### src/rtl/mc_ctrl.sv
// Multi-cycle Moore controller for the MIPS-lite datapath: fetch/decode/execute/
// memory/writeback sequencing, datapath control decode and a retired-instruction counter.
module mc_ctrl #(
  parameter int CNT_W = 32
) (
  input  logic             clk,
  input  logic             reset,
  input  logic [5:0]       Op,
  input  logic [5:0]       Funct,
  input  logic             Zero,
  output logic             PCWrite,
  output logic             IRWrite,
  output logic             RegWrite,
  output logic             MemWrite,
  output logic             ALUSrcA,
  output logic [1:0]       ALUSrcB,
  output logic [3:0]       ALUCtrl,
  output logic [1:0]       ExtOp,
  output logic             RegDst,
  output logic             MemtoReg,
  output logic [1:0]       PCSrc,
  output logic [3:0]       State,
  output logic [CNT_W-1:0] InstrCnt
);

  localparam logic [3:0] S_FETCH  = 4'd0;
  localparam logic [3:0] S_DECODE = 4'd1;
  localparam logic [3:0] S_MEMADR = 4'd2;
  localparam logic [3:0] S_MEMRD  = 4'd3;
  localparam logic [3:0] S_MEMWB  = 4'd4;
  localparam logic [3:0] S_MEMWR  = 4'd5;
  localparam logic [3:0] S_REXE   = 4'd6;
  localparam logic [3:0] S_IEXE   = 4'd7;
  localparam logic [3:0] S_ALUWB  = 4'd8;
  localparam logic [3:0] S_BRANCH = 4'd9;
  localparam logic [3:0] S_JUMP   = 4'd10;

  localparam logic [3:0] C_NONE = 4'd0;
  localparam logic [3:0] C_ADDU = 4'd1;
  localparam logic [3:0] C_SUBU = 4'd2;
  localparam logic [3:0] C_ORI  = 4'd3;
  localparam logic [3:0] C_LUI  = 4'd4;
  localparam logic [3:0] C_LW   = 4'd5;
  localparam logic [3:0] C_SW   = 4'd6;
  localparam logic [3:0] C_BEQ  = 4'd7;
  localparam logic [3:0] C_J    = 4'd8;

  logic [3:0]       state;
  logic [3:0]       state_nxt;
  logic [3:0]       cls;
  logic [3:0]       cls_dec;
  logic [CNT_W-1:0] cnt;
  logic             retire;
  logic             pc_write;
  logic             ir_write;
  logic             reg_write;
  logic             mem_write;

  always_comb begin
    cls_dec = C_NONE;
    case (Op)
      6'b000000: begin
        if (Funct == 6'b100001)      cls_dec = C_ADDU;
        else if (Funct == 6'b100011) cls_dec = C_SUBU;
      end
      6'b001101: cls_dec = C_ORI;
      6'b001111: cls_dec = C_LUI;
      6'b100011: cls_dec = C_LW;
      6'b101011: cls_dec = C_SW;
      6'b000100: cls_dec = C_BEQ;
      6'b000010: cls_dec = C_J;
      default:   cls_dec = C_NONE;
    endcase
  end

  // Only DECODE looks at live Op/Funct; every later state steers on the latched class.
  always_comb begin
    state_nxt = S_FETCH;
    case (state)
      S_FETCH: state_nxt = S_DECODE;
      S_DECODE: begin
        case (cls_dec)
          C_LW, C_SW:     state_nxt = S_MEMADR;
          C_ADDU, C_SUBU: state_nxt = S_REXE;
          C_ORI, C_LUI:   state_nxt = S_IEXE;
          C_BEQ:          state_nxt = S_BRANCH;
          C_J:            state_nxt = S_JUMP;
          default:        state_nxt = S_FETCH;
        endcase
      end
      S_MEMADR: state_nxt = (cls == C_SW) ? S_MEMWR : S_MEMRD;
      S_MEMRD:  state_nxt = S_MEMWB;
      S_REXE:   state_nxt = S_ALUWB;
      S_IEXE:   state_nxt = S_ALUWB;
      default:  state_nxt = S_FETCH;
    endcase
  end

  always_comb begin
    pc_write  = 1'b0;
    ir_write  = 1'b0;
    reg_write = 1'b0;
    mem_write = 1'b0;
    ALUSrcA   = 1'b0;
    ALUSrcB   = 2'b00;
    ALUCtrl   = 4'b0000;
    ExtOp     = 2'b00;
    RegDst    = 1'b0;
    MemtoReg  = 1'b0;
    PCSrc     = 2'b00;
    case (state)
      S_FETCH: begin
        ir_write = 1'b1;
        pc_write = 1'b1;
        ALUSrcB  = 2'b01;
        ALUCtrl  = 4'b0001;
      end
      S_DECODE: begin
        ALUSrcB = 2'b11;
        ExtOp   = 2'b01;
        ALUCtrl = 4'b0001;
      end
      S_MEMADR: begin
        ALUSrcA = 1'b1;
        ALUSrcB = 2'b10;
        ExtOp   = 2'b01;
        ALUCtrl = 4'b0001;
      end
      S_MEMWB: begin
        reg_write = 1'b1;
        MemtoReg  = 1'b1;
      end
      S_MEMWR: mem_write = 1'b1;
      S_REXE: begin
        ALUSrcA = 1'b1;
        ALUCtrl = (cls == C_SUBU) ? 4'b0010 : 4'b0001;
      end
      S_IEXE: begin
        ALUSrcA = 1'b1;
        ALUSrcB = 2'b10;
        if (cls == C_LUI) begin
          ExtOp   = 2'b10;
          ALUCtrl = 4'b1000;
        end else begin
          ExtOp   = 2'b00;
          ALUCtrl = 4'b0100;
        end
      end
      S_ALUWB: begin
        reg_write = 1'b1;
        RegDst    = (cls == C_ADDU) || (cls == C_SUBU);
      end
      S_BRANCH: begin
        ALUSrcA  = 1'b1;
        ALUCtrl  = 4'b0010;
        PCSrc    = 2'b01;
        pc_write = Zero;
      end
      S_JUMP: begin
        pc_write = 1'b1;
        PCSrc    = 2'b10;
      end
      default: ;
    endcase
  end

  // Write enables are suppressed combinationally so nothing commits while reset is held.
  assign PCWrite  = pc_write  & ~reset;
  assign IRWrite  = ir_write  & ~reset;
  assign RegWrite = reg_write & ~reset;
  assign MemWrite = mem_write & ~reset;

  assign retire = (state == S_MEMWB) || (state == S_MEMWR) || (state == S_ALUWB) ||
                  (state == S_BRANCH) || (state == S_JUMP);

  always_ff @(posedge clk) begin
    if (reset) begin
      state <= S_FETCH;
      cls   <= C_NONE;
      cnt   <= '0;
    end else begin
      state <= state_nxt;
      if (state == S_DECODE) cls <= cls_dec;
      if (retire) cnt <= cnt + CNT_W'(1);
    end
  end

  assign State    = state;
  assign InstrCnt = cnt;

endmodule

### config.mk
export PLATFORM = ihp-sg13g2
export DESIGN_NAME = mc_ctrl
export DESIGN_NICKNAME = d
export VERILOG_FILES = /design/src/rtl/mc_ctrl.sv
export SDC_FILE = /design/constraint.sdc
export NUM_CORES = 1
export LEC_CHECK = 0
export BUFFER_PORTS_ARGS = -buffer_cell sg13g2_buf_2
export CAP_MARGIN = 15
export CORE_ASPECT_RATIO = 1.25
export CORE_UTILIZATION = 25
export CTS_BUF_LIST = sg13g2_buf_8
export CTS_CLUSTER_DIAMETER = 30
export DETAILED_ROUTE_END_ITERATION = 12
export HOLD_SLACK_MARGIN = 0.08
export PLACE_DENSITY = 0.39
export SLEW_MARGIN = 15
export SYNTH_ARGS = -nofsm -noshare
export SYNTH_HDL_FRONTEND = slang
export SYNTH_SLANG_ARGS = --single-unit
### constraint.sdc
create_clock -name clk -period 4.2 [get_ports clk]
set_clock_uncertainty 0.2 [all_clocks]
set_input_delay 0.21 -clock clk [delete_from_list [all_inputs] [get_ports clk]]
set_output_delay 0.21 -clock clk [all_outputs]
set_load 0.02 [all_outputs]
# After elaboration in Yosys (flattened, before gate mapping)
# Memory sizes are Yosys's and may differ from the RTL's.
# Cells that the tools add are included.
[word_totals] register_bits=40 romBits=64 input_bits=15 out_inout_bits=53 wordCells=65 mem_count=1
[op_classes] n_addsub=1 n_eq_ne=22 muxes=19 n_bitwise=5 n_reduce_logical=14
[mem_list] name="(no name shown)" words=16 width=4 read_ports=1 rd_clocked_by_memory_dff=0 write_ports=0 line_no="82" rtl="case (cls_dec)"
[ops] cell="$add A32 B1 Y32 const B" count=1
[ops] cell="$pmux W4 S7" count=1
[ops] cell="$eq A4 B3 Y1 const B" count=6
[ops] cell="$eq A6 B6 Y1 const B" count=4
[ops] cell="$pmux W4 S5" count=1
[ops] cell="$pmux W4 S4" count=1
[ops] cell="$eq A4 B2 Y1 const B" count=3
[ops] cell="$eq A4 B4 Y1 const B" count=3
[ops] cell="$eq A6 B4 Y1 const B" count=2
[ops] cell="$reduce_or A2 Y1" count=5
[ops] cell="$eq A4 B1 Y1 const B" count=2
[ops] cell="$mux W2" count=4
[ops] cell="$pmux W2 S2" count=2
[ops] cell="$eq A6 B2 Y1 const B" count=1
[ops] cell="$eq A6 B3 Y1 const B" count=1
[ops] cell="$logic_not A6 Y1" count=1
[ops] cell="$mux W1" count=6
[ops] cell="$pmux W2 S3" count=1
[ops] cell="$logic_or A1 B1 Y1" count=5
[ops] cell="$and A1 B1 Y1" count=4
[ops] cell="$logic_not A4 Y1" count=1
[ops] cell="$mux W4" count=1
[ops] cell="$reduce_or A4 Y1" count=1
[ops] cell="$mux W3" count=1
[ops] cell="3 further kinds" count=3

# Logic depth before layout (Yosys ltp)
# Gate-level depths: netlist of run 1.
# An unclocked memory read counts as a cell.
[logic_depth] word_depth=6 ltp_mapped=8 mapped_depth_nobuf=5

# Worst setup path before layout of run 1
# No wires, ideal clock.
[synth_path] kind="flip-flop to flip-flop" startpoint="register cnt[4] (netlist: InstrCnt[4])" endpoint="register cnt[19] (netlist: InstrCnt[19])" setup_ns=0.118 arrival_time_ns=1.310 required_time_ns=3.882 setup_slack_ns=2.571 path_stages_with_launch=7 n_path_buf=1 synth_period_minus_slack_ns=1.629 path_cell_list="dfrbpq_1 -> nand4_1 -> or4_1 -> nor3_2 -> buf_8 -> nand3_1 -> mux2_1"
[synth_between] elab_chain_cells=1
[synth_lines] element="start: declaration" line_no="52" rtl="logic [CNT_W-1:0] cnt;"
[synth_lines] element="start signal: assignment" line_no="184" rtl="if (retire) cnt <= cnt + CNT_W'(1);"
[synth_lines] element="$add A32 B1 Y32" line_no="184"
# Every way passes these cells.
# A chain may end at the register's enable or synchronous reset.

# Worst setup path in the final report of run 1
[layout_path] startpoint="register cnt[4] (netlist: InstrCnt[4])" endpoint="register cnt[29] (netlist: InstrCnt[29])"
# The elaborated chain is that of the path after synthesis.

==> results of run 1 <==
-- registers in the layout, indices dropped and copies added (netlist names) --
| name | flops |
|---|---|
| InstrCnt | 32 |
| State | 4 |
| cls | 4 |
-- cell families (layout without fill, tap and decap cells) --
family          Yosys count  count (layout)
mux                      17              17
buf+inv                  32             111
xor+xnor                 17              17
compound gates           25              25
simple gates            170             170
other cells               1              40
flops                    40              40
-- critical path, stage by stage (launching register included) --
cell             delay [ns]
sg13g2_dfrbpq_1        0.22
sg13g2_nand4_1         0.34
sg13g2_or4_1           0.28
sg13g2_nor3_2          0.21
sg13g2_buf_1           0.23
sg13g2_nand4_1         0.17
sg13g2_mux2_1          0.16
-- worst max-delay path by stage --
stage,start,depth (start not counted),slack [ns],endpoint
6_report,InstrCnt[4],6,2.26,InstrCnt[29]
2_1_floorplan,InstrCnt[4],6,2.57,InstrCnt[19]
5_1_grt,InstrCnt[2],6,2.07,InstrCnt[29]
4_1_cts,InstrCnt[4],6,2.24,InstrCnt[29]
3_5_place_dp,InstrCnt[2],6,2.26,InstrCnt[29]
3_3_place_gp,InstrCnt[2],6,2.28,InstrCnt[29]
-- per-layer routing --
| metal | vias to the layer above | track usage |
|---|---|---|
| Metal5 | - | 0 |
| Metal2 | 1021 | 0.129 |
| Metal1 | 1275 | - |
| Metal3 | 18 | 0.0756 |
| Metal4 | 0 | 0 |
-- layout by cell type (no fill, tap or decap), types with 9 or more instances in the layout --
master,netlist,layout
sg13g2_a21oi_1,9,9
sg13g2_buf_1,12,17
sg13g2_buf_2,3,67
sg13g2_buf_8,2,9
sg13g2_dfrbpq_1,40,40
sg13g2_inv_1,15,15
sg13g2_mux2_1,17,17
sg13g2_nand2_1,19,19
sg13g2_nand3_1,13,13
sg13g2_nand4_1,13,13
sg13g2_nor2_1,42,42
sg13g2_nor2b_1,23,23
sg13g2_nor3_1,12,12
sg13g2_nor4_1,15,15
sg13g2_tiehi,1,40
sg13g2_xnor2_1,14,14
-- repair_timing --
| action | in CTS | in global routing |
|---|---|---|
| hold endpoints to repair | 3 | 0 |
| endpoints found under the setup margin | 0 | 0 |
| resized for setup | 0 | 0 |
| hold buffers | 3 | 0 |
-- power breakdown --
group	internal [mW]	total [mW]	switching [mW]
Combinational	0.0205	0.0565	0.0360
Sequential	0.520	0.523	0.00288
Clock	0.157	0.259	0.101
Total	0.698	0.839	0.140
-- through the flow --
step / util / hold slack, ns / area [sq um]
floorplan: - / 0.0845 / 4870
global placement: 0.306 / 0.114 / 5440
detailed placement: 0.306 / 0.110 / 5440
CTS: 0.321 / 0.106 / 5700
global route: 0.321 / 0.150 / 5700
finish: 0.321 / 0.119 / 5700
-- cell type report --
type / count / area (sq um) / area share
multi-input cells: 229 / 2380 / 0.417
flip-flops and latches: 40 / 1960 / 0.344
repair buffers: 87 / 780 / 0.137
tie cells: 40 / 290 / 0.0509
clock buffers: 9 / 212 / 0.0372
inverters: 15 / 81.6 / 0.0143
==> metrics.txt, run 1 <==
status=complete, no violations; area leader, netlist=sg13g2_dfrbpq_1; final setup violation count=0; worst reg2reg path endpoint=InstrCnt[29]; number of antenna violations at the first check in global routing=0; post-synthesis to final-layout area growth=24.3%; minimum clock period after layout=1.94 ns; Initial Utilization=0.258; sequential area share after synthesis=0.427; Final GP Congestion=0.488; CTS Root Buffer Type=sg13g2_buf_8; share of the synthesized area in compound gates (AO/OA/AOI/OAI)=0.0589; unrepaired setup endpoints after global routing=no; total negative setup slack=0 ns; combinational family with the most area after synthesis=simple AND/OR/NAND/NOR gates; routed via count=2,314; vias per cell=5.51; worst slew margin relative to its limit=0.849; Sink Count=40; top cells by instance count after synthesis=sg13g2_nor2_1 (42), sg13g2_dfrbpq_1 (40), sg13g2_nor2b_1 (23), sg13g2_nand2_1 (19), sg13g2_mux2_1 (17); number of search-and-repair iterations in the first detailed-routing pass=4; CP arrival=1.79 ns; Initial DRC Count=83; Antenna diodes=0; peak supply drop=0.804 mV; XOR/XNOR Fraction of Synth Area=0.0538; number of instances in the synthesized netlist=302; Min-Delay Path Depth=2; synthesized area divided by synthesized cell count=15.2 sq um; Critical Path Sink Type=register; count of inserted tapcells=0; endpoint required time on the critical path=4.06 ns; Routed wire per std cell=24.5 um; filler cell count=1,236; vias in the first global route=2,454; maximum fanout encountered on the critical timing path=8; area inside the core boundary=17,800 sq um; number of max-fanout violations in the final report=0; Metal3 routed wirelength=4490 um; Hold Crit Class=register to register; post-layout worst setup margin=2.26 ns; final WL=10,300 um; predominant post-synthesis flop cell=sg13g2_dfrbpq_1; CTS tree=done; hold-critical path endpoint=cls[3]; top cell type's share of synthesized area=0.427; total grt overflow=0; Least-Margin Pin Slew=0.379 ns; clock-pin slew on the worst setup and hold paths=0.03 ns; DRC violations left=0; Rows=39; cell area power density=147 nW/um^2; Inst Count DP=408; first-pass GRT wire length=16,100 um; sum of routed wire segments on Metal2=5780 um; most common cell in the netlist=sg13g2_nor2_1; Final Slew Violations=0; layout cell share with drive strength beyond 1=0.188; aggregate global-route resource usage=0.0496; Lkg Pwr=767 nW; critical path class=register to register; Final Net Count=437; Metal4 routed wirelength=34 um; launch instance of the worst register-to-register path=InstrCnt[4]; MaxCap Viol Count=0; hold_sp=cls[3]; post-route non-filler standard cell count=420; H-Tree Level Count=3; DP Worst Slack=2.26 ns; setup fix buffers added after clock tree synthesis=0; clock network latency to the later pin of the worst-skew pair=0.17 ns; worst setup slack for register-to-register paths=2.26 ns; number of buffer cells added on primary ports=67; number of endpoints with negative hold slack in the final report=0; depth of the worst register-to-register path=6; Achievable Freq=516 MHz; estimated wirelength of the detail-placed design=8230 um; number of distinct library cell variants in the gate-level netlist after synthesis=31; horizontal die dimension=156 um; biggest area contributors in the synthesized netlist=sg13g2_dfrbpq_1 (43%), sg13g2_mux2_1 (6.7%), sg13g2_nor2_1 (6.6%), sg13g2_nor2b_1 (4.6%), sg13g2_xnor2_1 (4.4%); DRT antenna net count=0; largest net degree at the start of global routing=9; vertical die dimension=186 um; io pins=68; startpoint kind of the worst setup timing path=register; overall die area=29,100 sq um; Num CTS Buffers=9; post-synthesis mux area share=0.0673; clock buffer depth=2; Total Power Consumption=839 uW; YS warnings=1; Simple-Gate Fraction of Synth Area=0.338; Tcrit/Tclk final=0.461; max layer used=Metal4; post-synth design cell area=4580 sq um; register bit count reported by yosys=40
Note: power is estimated with default switching activity, not from simulation.
==> inputs of run 2 (changes only) <==
==> constraint.sdc (replaced) <==
create_clock -name clk -period 2 [get_ports clk]
set_clock_uncertainty 0.2 [all_clocks]
set_input_delay 0.1 -clock clk [delete_from_list [all_inputs] [get_ports clk]]
set_output_delay 0.1 -clock clk [all_outputs]
set_load 0.02 [all_outputs]
==> run 2 against run 1 <==
- via count increased by 4.0%
- power increased by 110%
- sequential power increased by 110%
- global-route usage increased by 0.093 points
- hold slack got worse by 0.0021 ns
- clock power increased by 110%
- largest cell class unchanged
- highest routed layer unchanged
==> metrics.txt, run 2 (synthesis results as in run 1) <==
Antenna diodes=0 (unchanged); number of search-and-repair iterations in the first detailed-routing pass=4 (unchanged); worst setup slack for register-to-register paths=0.17 ns (-2.09 ns); vias per cell=5.52 (+0.16%); launch instance of the worst register-to-register path=State[1]; CTS Root Buffer Type=sg13g2_buf_8; vertical die dimension=186 um (unchanged); endpoint required time on the critical path=1.85 ns (-2.21 ns); launching instance or port of the critical path=Op[2]; combinational share of power=0.073 (+0.006); area inside the core boundary=17,800 sq um (unchanged); switching pwr=304 uW (+120%); first-pass GRT wire length=16,500 um (+2.4%); Initial DRC Count=100 (+20%); highest-count cells in the layout ignoring fill and taps=sg13g2_buf_2 (68), sg13g2_nor2_1 (41), sg13g2_dfrbpq_1 (40), sg13g2_tiehi (40), sg13g2_nor2b_1 (22); Tcrit/Tclk final=0.933; Num CTS Buffers=9 (unchanged); aggregate global-route resource usage=0.0505 (+0.000929); H-Tree Level Count=3 (unchanged); Hold Crit Class=input pin to register; CTS tree=done; maximum fanout encountered on the critical timing path=6 (-2); Initial Utilization=0.258 (unchanged); vias in the first global route=2,513 (+2.4%); Final Net Count=453 (+3.7%); switching fraction of total power=0.171 (+0.00349); hold_sp=Op[4]; MaxCap Viol Count=0 (unchanged); DRT antenna net count=0 (unchanged); estimated wirelength of the detail-placed design=8250 um (+0.21%); Least-Margin Pin Slew=0.241 ns (-0.137 ns); CP arrival=1.72 ns (-0.07 ns); Routed wire per std cell=24.1 um (-1.8%); worst slew margin relative to its limit=0.904 (+0.0548); worst reg2reg path endpoint=cls[3]; peak supply drop=3.38 mV (+320%); number of buffer cells added on primary ports=67 (unchanged); total negative setup slack=0 ns (unchanged); setup fix buffers added after clock tree synthesis=0 (unchanged); sequential share of power=0.618 (-0.006); final setup violation count=0 (unchanged); clock network latency to the later pin of the worst-skew pair=0.17 ns (about the same); clock buffer depth=2 (unchanged); Final Slew Violations=0 (unchanged); unrepaired setup endpoints after global routing=no; overall die area=29,100 sq um (unchanged); total grt overflow=0 (unchanged); number of buffer and inverter instances along the worst setup path=4 (+3); power share of the clock group=0.310 (about the same); Rows=39 (unchanged); Achievable Freq=536 MHz; family of cells with the greatest summed delay on the critical path=buffers and inverters; routed via count=2,406 (+4.0%); minimum clock period after layout=1.87 ns; critical path cell sequence=dlygate4sd3_1 > buf_2 > nor2_1 > nand4_1 > dlygate4sd3_1 > a21oi_1 > dlygate4sd3_1; number of flip-flops in the largest register=32 (unchanged); number of antenna violations at the first check in global routing=0 (unchanged); final WL=10,500 um (+1.9%); io pins=68 (unchanged); depth of the worst register-to-register path=6 (unchanged); largest stage delay on the critical path=0.41 ns (+0.07 ns); Total Power Consumption=1.78 mW (+110%); most common library cell in the layout ignoring fill and taps=sg13g2_buf_2; Critical Path Sink Type=register; most common cell type on the critical path=sg13g2_dlygate4sd3_1; cell with the largest stage delay on the worst path=sg13g2_dlygate4sd3_1; critical path class=input pin to register; largest net degree at the start of global routing=9 (unchanged); Worst setup endpoint=cls[3]; internal power consumption=1.47 mW (+110%); post-synthesis to final-layout area growth=29.2%; Final GP Congestion=0.478 (-2.0%); number of endpoints with negative hold slack in the final report=0 (unchanged); horizontal die dimension=156 um (unchanged); Crit path depth=7 (+1); clock-pin slew on the worst setup and hold paths=0.03 ns (about the same); number of max-fanout violations in the final report=0 (unchanged); status=complete, no violations; Sink Count=40 (unchanged); startpoint kind of the worst setup timing path=input pin; Min-Delay Path Depth=5 (+3); layout cell share with drive strength beyond 1=0.188 (about the same); Lkg Pwr=757 nW (-1.3%); cell area power density=300 nW/um^2 (+100%); DRC violations left=0 (unchanged); count of inserted tapcells=0 (unchanged)
run 2: tightest hold or removal path: cells and delay by family:
kind,cells,cell delay [ns]
compound gates,1,0.07
buf+inv,1,0.08
simple gates,3,0.21
run 2: final cells by class:
type	instances	area, sq um
fillers	1222	11800
multi-input cells	229	2380
flip-flops and latches	40	1960
repair buffers	103	998
tie cells	40	290
clock buffers	9	212
inverters	15	81.6
run 2: worst min path at each step:
stage	to	slack [ns]
floorplan	cls[3]	0.02
global placement	cls[3]	0.11
detailed placement	cls[3]	0.12
CTS	State[3]	0.11
global route	State[3]	0.14
finish	State[3]	0.12
run 2: power by group through the flow:
stage | Sequential [mW] | Combinational, mW | Clock, mW
2_1_floorplan | 1.11 | 0.0708 | 0
3_3_place_gp | 1.11 | 0.118 | 0
3_5_place_dp | 1.11 | 0.118 | 0
4_1_cts | 1.10 | 0.131 | 0.571
5_1_grt | 1.10 | 0.147 | 0.603
6_report | 1.10 | 0.129 | 0.551
run 2: per-stage QoR:
stage | hold WS [ns] | std cells | worst slack [ns] | area [sq um] | utilization
floorplan | 0.0159 | 341 | 0.371 | 4870 | -
global placement | 0.114 | 414 | 0.343 | 5480 | 0.309
detailed placement | 0.122 | 414 | 0.334 | 5480 | 0.309
CTS | 0.108 | 437 | 0.0181 | 5920 | 0.334
global route | 0.144 | 436 | 0.00443 | 5920 | 0.334
finish | 0.117 | 436 | 0.134 | 5920 | 0.334
run 2: metal layers:
| metal | vias up | track usage | routed length (um) |
|---|---|---|---|
| Metal5 | - | 0 | 0 |
| Metal4 | 0 | 0 | 270 |
| Metal3 | 44 | 0.0775 | 4590 |
| Metal2 | 1058 | 0.130 | 5640 |
| Metal1 | 1304 | - | - |
run 2: what timing repair did:
action | CTS | global route
endpoints found under the setup margin | 0 | 2
endpoints found under the hold margin | 8 | 0
hold buffers | 14 | 0
gates resized for setup | 0 | 2
==> inputs of run 3 (changes only) <==
==> constraint.sdc (replaced) <==
create_clock -name clk -period 2.12 [get_ports clk]
set_clock_uncertainty 0.2 [all_clocks]
set_input_delay 0.106 -clock clk [delete_from_list [all_inputs] [get_ports clk]]
set_output_delay 0.106 -clock clk [all_outputs]
set_load 0.02 [all_outputs]
==> run 3 against run 2 <==
- design area fell by 0.40%
- wire length rose by 0.15%
- power fell by 6.1%
- critical path depth rose by 1
- die area did not move
- non-clock buffer count fell by 1
- clock-buffer cell count did not move
- critical path type unchanged
- largest cell class unchanged
- highest routed layer unchanged
==> metrics.txt, run 3 (synthesis results as in run 1) <==
horizontal die dimension=156 um (unchanged); filler cell count=1,221 (-0.082%); H-Tree Level Count=3 (unchanged); io pins=68 (unchanged); Final GP Congestion=0.493 (+3.1%); critical path cell sequence=buf_2 > or4_1 > nor2_1 > nand4_1 > nand2b_1 > dlygate4sd3_1 > a221oi_1 > dlygate4sd3_1; critical path class=input pin to register; CTS Root Buffer Type=sg13g2_buf_8; first-pass GRT wire length=16,300 um (-1.2%); endpoint required time on the critical path=1.98 ns (+0.13 ns); post-layout worst setup margin=0.162 ns (+0.0286 ns); worst slew margin relative to its limit=0.882 (-0.0221); Hold Crit Class=input pin to register; Num CTS Buffers=9 (unchanged); number of buffer and inverter instances along the worst setup path=3 (-1); Sink Count=40 (unchanged); peak supply drop=6.39 mV (+89%); status=complete, no violations; aggregate global-route resource usage=0.0507 (+0.000172); number of endpoints with negative hold slack in the final report=0 (unchanged); number of search-and-repair iterations in the first detailed-routing pass=4 (unchanged); total negative setup slack=0 ns (unchanged); unrepaired setup endpoints after global routing=no; CTS tree=done; final setup violation count=0 (unchanged); overall die area=29,100 sq um (unchanged); maximum fanout encountered on the critical timing path=6 (unchanged); total grt overflow=0 (unchanged); Least-Margin Pin Slew=0.297 ns (+0.0553 ns); Antenna diodes=0 (unchanged); Routed wire per std cell=24.2 um (+0.38%); clock network latency to the later pin of the worst-skew pair=0.17 ns (about the same); Metal3 usage in global routing=0.0757 (-0.00183); clock-pin slew on the worst setup and hold paths=0.03 ns (about the same); layout cell share with drive strength beyond 1=0.184 (-0.00417); DRT antenna net count=0 (unchanged); count of inserted tapcells=0 (unchanged); Rows=39 (unchanged); number of max-fanout violations in the final report=0 (unchanged); Initial DRC Count=152 (+52%); Final Slew Violations=0 (unchanged); routed via count=2,356 (-2.1%); fraction of Metal4 tracks used by global routing=0 (unchanged); vertical die dimension=186 um (unchanged); post-route non-filler standard cell count=435 (-0.23%); clock buffer depth=2 (unchanged); DRC violations left=0 (unchanged); number of buffer cells added on primary ports=67 (unchanged); cell with the largest stage delay on the worst path=sg13g2_dlygate4sd3_1; post-synthesis to final-layout area growth=28.7%; Lkg Pwr=755 nW (-0.18%); largest stage delay on the critical path=0.40 ns (about the same); MaxCap Viol Count=0 (unchanged); number of antenna violations at the first check in global routing=0 (unchanged); number of flip-flops in the largest register=32 (unchanged); most common library cell in the layout ignoring fill and taps=sg13g2_buf_2; DP Worst Slack=0.354 ns (+0.0197 ns); Achievable Freq=511 MHz; minimum clock period after layout=1.96 ns; estimated wirelength of the detail-placed design=8380 um (+1.6%); Critical Path Sink Type=register; vias per cell=5.42 (-1.9%); busiest grt layer=Metal2; Tcrit/Tclk final=0.923; family of cells with the greatest summed delay on the critical path=buffers and inverters; area inside the core boundary=17,800 sq um (unchanged); vias in the first global route=2,497 (-0.64%); PostCTS Resize Cnt=0 (unchanged); CP arrival=1.81 ns (+0.09 ns); Initial Utilization=0.258 (unchanged); most common cell type on the critical path=sg13g2_dlygate4sd3_1; largest net degree at the start of global routing=9 (unchanged); global routing Metal2 resource utilization=0.133 (+0.00314); startpoint kind of the worst setup timing path=input pin; highest-count cells in the layout ignoring fill and taps=sg13g2_buf_2 (68), sg13g2_nor2_1 (42), sg13g2_dfrbpq_1 (40), sg13g2_tiehi (40), sg13g2_nor2b_1 (23); cell area power density=283 nW/um^2 (-5.7%); Inst Count DP=412 (-0.48%); Final Net Count=452 (-0.22%); final WL=10,500 um (+0.15%); Total Power Consumption=1.67 mW (-6.1%)
## run 3: changes by cell type in the layout (fill, tap and decap cells not counted), sizes merged
cell         change
dlygate4sd3      -1
## run 3: repair_timing
action	CTS	global route
setup buffers	0	1
hold buffers	12	1
hold endpoints to repair	6	1
setup endpoints to repair	0	1
## run 3: power by group
group          switching, mW  total, mW  internal [mW]
Clock                  0.201      0.513          0.311
Combinational         0.0725      0.121         0.0481
Sequential           0.00586       1.04           1.03
Total                  0.279       1.67           1.39
## run 3: stage by stage
stage | utilization | instance area [sq um] | hold slack (ns)
after global placement | 0.308 | 5470 | 0.101
final | 0.332 | 5900 | 0.0737
after CTS | 0.331 | 5880 | 0.0808
after detailed placement | 0.308 | 5470 | 0.110
after global routing | 0.332 | 5900 | 0.112
after floorplan | - | 4870 | 0.0219
## run 3: final cells by class
| cell class | instances | area, sq um | area share |
|---|---|---|---|
| Multi-Input combinational cell | 229 | 2380 | 0.403 |
| Sequential cell | 40 | 1960 | 0.332 |
| Timing Repair Buffer | 102 | 982 | 0.166 |
| Tie cell | 40 | 290 | 0.0492 |
| Clock buffer | 9 | 212 | 0.0360 |
| Inverter | 15 | 81.6 | 0.0138 |
## run 3: tightest hold or removal path: stages
cell	delay [ns]
sg13g2_buf_2	0.05
sg13g2_inv_1	0.03
sg13g2_nand4_1	0.07
sg13g2_or2_1	0.09
sg13g2_a221oi_1	0.07
## run 3: routing by layer
metal	up-vias	wire, um
Metal1	1308	-
Metal2	1033	6070
Metal3	15	4350
Metal4	0	95
Metal5	-	0
## run 3: path summary, 6_finish.rpt
check | end | start | depth (start not counted) | slack (ns)
max | cls[0] | Op[0] | 8 | 0.16
min | cls[1] | Funct[3] | 5 | 0.07
max reg2reg | cls[0] | State[1] | 7 | 0.32
min reg2reg | cls[3] | cls[3] | 2 | 0.12
